**config.mk**
```make
export PLATFORM = ihp-sg13g2
export DESIGN_NAME = i2c_txn_scheduler
export DESIGN_NICKNAME = d
export VERILOG_FILES = /design/src/rtl/i2c_txn_scheduler.sv
export SDC_FILE = /design/constraint.sdc
export NUM_CORES = 1
export LEC_CHECK = 0
export ABC_CLOCK_PERIOD_IN_PS = 2900
export BUFFER_PORTS_ARGS = -buffer_cell sg13g2_buf_2
export CAP_MARGIN = 20
export CORE_ASPECT_RATIO = 1.2
export CORE_MARGIN = 20
export CORE_UTILIZATION = 50
export CTS_CLUSTER_SIZE = 6
export DETAILED_ROUTE_END_ITERATION = 8
export PLACE_DENSITY = 0.78
export REMOVE_ABC_BUFFERS = 1
export SETUP_SLACK_MARGIN = 0.3
export SLEW_MARGIN = 20
export SYNTH_ARGS = -nofsm -noshare
export SYNTH_HDL_FRONTEND = slang
export SYNTH_SLANG_ARGS = --single-unit
```
**constraint.sdc**
```tcl
create_clock -name sys_clk -period 2.9 [get_ports sys_clk]
set_input_delay 0.29 -clock sys_clk [delete_from_list [all_inputs] [get_ports sys_clk]]
set_output_delay 0.29 -clock sys_clk [all_outputs]
set_load 0.01 [all_outputs]
```
**src/rtl/i2c_txn_scheduler.sv**
```systemverilog
// Arbitrates host one-shot commands and periodic ADT7420 temperature polls onto one I2C engine.
// Define I2C_SCHED_POLL_EN to build the poll timer, poll requester and round-robin arbitration.
module i2c_txn_scheduler #(
    parameter logic [31:0] POLL_PERIOD    = 32'd100_000_000,
    parameter logic [6:0]  DEV_ADDR       = 7'h48,
    parameter logic [7:0]  TEMP_REG       = 8'h00,
    parameter logic [23:0] TIMEOUT_CYCLES = 24'd2_000_000
) (
    input  logic        sys_clk,
    input  logic        rst_n,
    input  logic        host_trig,
    input  logic        host_rnw,
    input  logic [7:0]  host_reg,
    input  logic [15:0] host_wdata,
    input  logic [1:0]  host_len,
    output logic        host_busy,
    output logic        host_done,
    output logic        host_err,
    output logic [15:0] host_rdata,
    output logic [15:0] temperature,
    output logic        temp_valid,
    output logic        eng_start,
    output logic        eng_abort,
    output logic        eng_rnw,
    output logic [6:0]  eng_dev_addr,
    output logic [7:0]  eng_reg,
    output logic [15:0] eng_wdata,
    output logic [1:0]  eng_len,
    input  logic        eng_done,
    input  logic        eng_ack_err,
    input  logic [15:0] eng_rdata,
    output logic [7:0]  state
);

    localparam int unsigned DATA_W = 16;
    localparam int unsigned REG_W  = 8;
    localparam int unsigned WDOG_W = 24;

    typedef enum logic [7:0] {
        S_IDLE     = 8'h00,
        S_ARB      = 8'h01,
        S_ISSUE    = 8'h02,
        S_WAIT     = 8'h03,
        S_COMPLETE = 8'h04,
        S_TIMEOUT  = 8'h05
    } state_t;

    typedef struct packed {
        logic              rnw;
        logic [REG_W-1:0]  regaddr;
        logic [DATA_W-1:0] wdata;
        logic [1:0]        len;
    } cmd_t;

    state_t            cur_state, next_state;
    cmd_t              host_cmd, poll_cmd;
    logic              host_trig_q, host_edge;
    logic              host_pending, host_pending_d;
    logic              poll_pending, poll_pending_d, poll_wrap;
    logic              last_poll, owner_host, owner_host_d;
    logic              grant_host, grant_poll;
    logic [WDOG_W-1:0] wdog, wdog_inc;

    assign host_edge = host_trig & ~host_trig_q;
    assign wdog_inc  = wdog + WDOG_W'(1);
    assign state     = cur_state;
    assign poll_cmd  = '{rnw: 1'b1, regaddr: TEMP_REG, wdata: '0, len: 2'd2};

`ifdef I2C_SCHED_POLL_EN
    logic [31:0] poll_cnt;

    // Free-running poll period counter; only reset clears it.
    assign poll_wrap = (poll_cnt == POLL_PERIOD - 32'd1);

    always_ff @(posedge sys_clk or negedge rst_n) begin
        if (!rst_n) poll_cnt <= '0;
        else        poll_cnt <= poll_wrap ? '0 : poll_cnt + 32'd1;
    end
`else
    logic unused_poll;
    assign poll_wrap   = 1'b0;
    assign unused_poll = ^POLL_PERIOD;
`endif

    always_ff @(posedge sys_clk or negedge rst_n) begin
        if (!rst_n) cur_state <= S_IDLE;
        else        cur_state <= next_state;
    end

    // Next state, grant and pending-flag updates; a fresh edge/wrap leaves IDLE straight away.
    always_comb begin
        next_state = cur_state;
        grant_host = 1'b0;
        grant_poll = 1'b0;
        case (cur_state)
            S_IDLE: begin
                if (host_pending || host_edge || poll_pending || poll_wrap) next_state = S_ARB;
            end
            S_ARB: begin
                if (host_pending && (!poll_pending || last_poll)) begin
                    grant_host = 1'b1;
                    next_state = S_ISSUE;
                end else if (poll_pending) begin
                    grant_poll = 1'b1;
                    next_state = S_ISSUE;
                end else begin
                    next_state = S_IDLE;
                end
            end
            S_ISSUE: next_state = S_WAIT;
            S_WAIT: begin
                if (eng_done)                         next_state = S_COMPLETE;
                else if (wdog_inc == TIMEOUT_CYCLES) next_state = S_TIMEOUT;
            end
            S_COMPLETE: next_state = S_IDLE;
            S_TIMEOUT:  next_state = S_IDLE;
            default:    next_state = S_IDLE;
        endcase
        host_pending_d = grant_host ? 1'b0 : (host_edge ? 1'b1 : host_pending);
        poll_pending_d = grant_poll ? 1'b0 : (poll_wrap ? 1'b1 : poll_pending);
        owner_host_d   = grant_host | (owner_host & ~grant_poll);
    end

    always_ff @(posedge sys_clk or negedge rst_n) begin
        if (!rst_n) begin
            host_trig_q  <= 1'b0;
            host_pending <= 1'b0;
            poll_pending <= 1'b0;
            owner_host   <= 1'b0;
            last_poll    <= 1'b1;
            host_cmd     <= '0;
            wdog         <= '0;
            host_busy    <= 1'b0;
            host_done    <= 1'b0;
            host_err     <= 1'b0;
            host_rdata   <= '0;
            temperature  <= '0;
            temp_valid   <= 1'b0;
            eng_start    <= 1'b0;
            eng_abort    <= 1'b0;
            eng_rnw      <= 1'b0;
            eng_dev_addr <= '0;
            eng_reg      <= '0;
            eng_wdata    <= '0;
            eng_len      <= '0;
        end else begin
            host_trig_q  <= host_trig;
            host_pending <= host_pending_d;
            poll_pending <= poll_pending_d;
            owner_host   <= owner_host_d;
            // Capture only accepted requests; an edge seen while pending is dropped.
            if (host_edge && !host_pending) begin
                host_cmd.rnw     <= host_rnw;
                host_cmd.regaddr <= host_reg;
                host_cmd.wdata   <= host_wdata;
                host_cmd.len     <= (host_len == 2'd1) ? 2'd1 : 2'd2;
            end
            if (grant_host || grant_poll) begin
                last_poll    <= grant_poll;
                eng_dev_addr <= DEV_ADDR;
                {eng_rnw, eng_reg, eng_wdata, eng_len} <= grant_host ? host_cmd : poll_cmd;
            end
            eng_start <= grant_host | grant_poll;
            eng_abort <= (next_state == S_TIMEOUT);
            wdog      <= (cur_state == S_WAIT) ? wdog_inc : '0;
            host_done <= owner_host && (next_state == S_COMPLETE || next_state == S_TIMEOUT);
            host_busy <= host_pending_d
                         | (owner_host_d && (next_state == S_ISSUE || next_state == S_WAIT));
            if (owner_host && next_state == S_COMPLETE) begin
                host_err <= eng_ack_err;
                if (eng_rnw) host_rdata <= eng_rdata;
            end
            if (owner_host && next_state == S_TIMEOUT) host_err <= 1'b1;
`ifdef I2C_SCHED_POLL_EN
            if (!owner_host && next_state == S_COMPLETE && !eng_ack_err) begin
                temperature <= eng_rdata;
                temp_valid  <= 1'b1;
            end
`endif
        end
    end

endmodule

```
==> results.py <==
metrics = {
    "outcome": {
        "status": "finished with violations",
        "violations": "fanout limit",
    },
    "final_layout": {
        "fin_area_sq_um": 9570,
        "reg_top3": "host_cmd x27, wdog x24",
        "diodes": 0,
        "max_flop_register": "host_cmd",
        "largest_register_ffs": 27,
        "nets": 541,
        "utilization": 0.605,
        "drive_gt1_frac": 0.241,
        "fill_cells": 762,
        "final_cells": 497,
        "syn_to_final_growth_pct": 17.8,
    },
    "logic_synthesis": {
        "synth-xor-area-share": 0.0411,
        "syn_avg_cell_area_sq_um": 22.7,
        "syn_area_sq_um": 8120,
        "netlist_instances": 358,
        "ys_warn_count": 1,
        "synth-seq-cells": 106,
        "synth.area.mux_share": 0.155,
        "synth.area.top_cells": "dfrbpq_1 64%, mux2_1 15%, buf_1 3.6%, nor2_1 2.9%, xor2_1 2.5%",
        "synth_top_area_cell": "dfrbpq_1",
        "synth_top_flop_cell": "dfrbpq_1",
        "yosysSeqAreaShare": 0.639,
        "synth-compound-area-share": 0.0132,
        "synth_top_area_frac": 0.639,
        "synthSimpleGateAreaFrac": 0.108,
        "synth_comb_area_leader": "multiplexers",
        "yosysUniqueCellTypes": 26,
    },
    "setup_path": {
        "path_max_fanout": 8,
        "crit_type": "flop to flop",
        "worstPathCellList": "nand4_1 -> nor3_2 -> nand4_1 -> mux2_2 -> nor2b_1 -> nor4_1",
        "critPathTopFamily": "simple AND/OR/NAND/NOR gates",
        "slowest_delay_ns": 0.31,
        "cp.required_ns": 3.10,
        "start_kind": "flop",
        "crit_slowest_cell": "nor3_2",
        "endpoint_kind": "flop",
        "cp_common_cell": "nand4_1",
        "arrival_ns": 1.78,
        "critPathBufInv": 0,
    },
    "sta": {
        "tightest_slew_ns": 0.384,
        "finalCritPeriodShare": 0.545,
        "grt_setup_unrepaired": "no",
        "hold_ws_ns": 0.0480,
        "slew_viol_final": 0,
        "max_freq_mhz": 633,
        "hold_violations": 0,
        "finClkSkew_ns": 0.00216,
        "relSlewSlack": 0.847,
        "fin_setup_tns_ns": 0,
        "setup_viol": 0,
        "drv_fanout": 1,
        "period_needed_ns": 1.58,
    },
    "grt": {
        "grt_usage": 0.0714,
        "grt_pass1_vias": 3188,
        "grt_max_degree": 17,
        "antenna_found_initial": 0,
        "grt_pass1_wl_um": 22000,
        "overflow": 0,
    },
    "place": {
        "numPortBuffers": 100,
        "dp_hpwl_um": 11500,
        "placed_area_sq_um": 9140,
        "place.gp.congestion": 0.548,
        "placed_cells_incl_taps": 474,
    },
    "routing": {
        "drc_errors": 0,
        "viasPerCell": 5.69,
        "drtIter0Drc": 97,
        "wirelength_metal2_um": 8370,
        "metal3WireLength_um": 6070,
        "drt_first_pass_iters": 4,
        "antenna_left": 0,
        "wire_per_inst_um": 29.3,
        "via_count": 2828,
        "totalWireLength_um": 14600,
        "metal4_length_um": 129,
    },
    "clock_tree": {
        "ctsHoldBuffers": 0,
        "clockBufferDepth": 2,
        "clk_latency_ns": 0.34,
        "cts.sinks": 106,
        "clk_pin_slew_ns": 0.04,
        "cts_max_level": 4,
        "ctsRootBufferMaster": "buf_4",
        "cts_tree": "built",
        "postCtsSetupBuffers": 0,
        "cts_made_buffers": 17,
        "cts_resized": 0,
    },
    "pwr": {
        "cellPowerDensity_nw_per_um2": 487,
        "max-vdd-ir-drop_uv": 5270,
        "p_leak_nw": 456,
    },
    "die": {
        "die_h_um": 180,
        "start_util": 0.514,
        "pin_count": 128,
        "fp.dieW_um": 156,
        "rows": 36,
        "dieArea_sq_um": 28100,
        "coreArea_sq_um": 15800,
        "taps": 0,
    },
    "min_path": {
        "min_path_type": "primary input to flop",
    },
    "job": {
        "maxCapViolations": 0,
    },
}
-- path summary, 6_finish.rpt --
| path | startpoint | endpoint | slack [ns] | cells past startpoint |
|---|---|---|---|---|
| worst min register to register | eng_len[1]$_DFFE_PN0P_ | eng_len[1]$_DFFE_PN0P_ | 0.29 | 2 |
| max in group asynchronous | rst_n | host_rdata[2]$_DFFE_PN0P_ | 1.87 | 5 |
| worst min-delay path | host_trig | host_trig_q$_DFF_PN0_ | 0.05 | 1 |
| min in group asynchronous | rst_n | host_cmd[21]$_DFFE_PN0P_ | 0.19 | 1 |
| worst max register to register | wdog[0]$_DFF_PN0_ | host_err$_DFFE_PN0P_ | 1.32 | 6 |
| worst max-delay path | wdog[0]$_DFF_PN0_ | host_err$_DFFE_PN0P_ | 1.32 | 6 |
-- routing by layer --
metal | vias to the layer above | share of wire | global-route usage
Metal5 | - | 0 | 0
Metal4 | 0 | 0.0089 | 0
Metal3 | 26 | 0.42 | 0.108
Metal2 | 1278 | 0.57 | 0.187
Metal1 | 1524 | - | -
-- kinds of logic (layout without fill, tap and decap cells) --
kind of cell | after synthesis | in the layout
buf+inv | 50 | 163
compound gates | 11 | 11
simple gates | 98 | 98
mux | 69 | 69
other cells | 1 | 27
xor+xnor | 23 | 23
flops | 106 | 106
-- final cells by class --
type / instances / area [sq um] / area share
Inverter: 10 / 54.4 / 0.00569
Clock inverter: 6 / 32.7 / 0.00341
Sequential cell: 106 / 5190 / 0.543
Timing Repair Buffer: 130 / 1120 / 0.118
Multi-Input combinational cell: 201 / 2580 / 0.269
Tie cell: 27 / 196 / 0.0205
Clock buffer: 17 / 392 / 0.0410
-- through the flow --
stage	power [W]	setup WS [ns]
finish	0.00466	1.32
global placement	0.00390	1.32
floorplan	0.00349	0.920
CTS	0.00470	1.32
detailed placement	0.00393	1.26
global route	0.00486	1.15
-- synth_stat cells (all sizes together), types with 2 or more instances --
cell,n
buf,40
mux2,69
xnor2,9
nand2b,3
a21o,2
nand2,12
nand3,7
nor2,33
or3,2
and3,2
nor4,4
xor2,14
nor3,11
inv,10
and4,4
o21ai,6
and2,4
dfrbpq,106
nand4,10
nor2b,4
a21oi,3
-- cell usage in the layout (no fill, tap or decap) --
cell,instances
dfrbpq_1,106
buf_2,100
mux2_1,67
nor2_1,33
buf_1,30
tielo,27
inv_1,16
buf_8,16
xor2_1,14
nand2_1,12
nand4_1,10
nor3_1,10
xnor2_1,9
nand3_1,7
o21ai_1,6
and2_1,4
and4_1,4
nor4_1,4
nor2b_1,4
a21oi_1,3
nand2b_1,3
and3_1,2
mux2_2,2
or3_1,2
a21o_1,2
nor3_2,1
or2_1,1
nand3b_1,1
buf_4,1
-- report_power, final --
group / switching, W / internal [W] / total, W
combinational: 0.000421 / 0.000562 / 0.000983
sequential: 0.000191 / 0.00272 / 0.00291
clock: 0.000340 / 0.000423 / 0.000763
(Power assumes the default switching activity.)
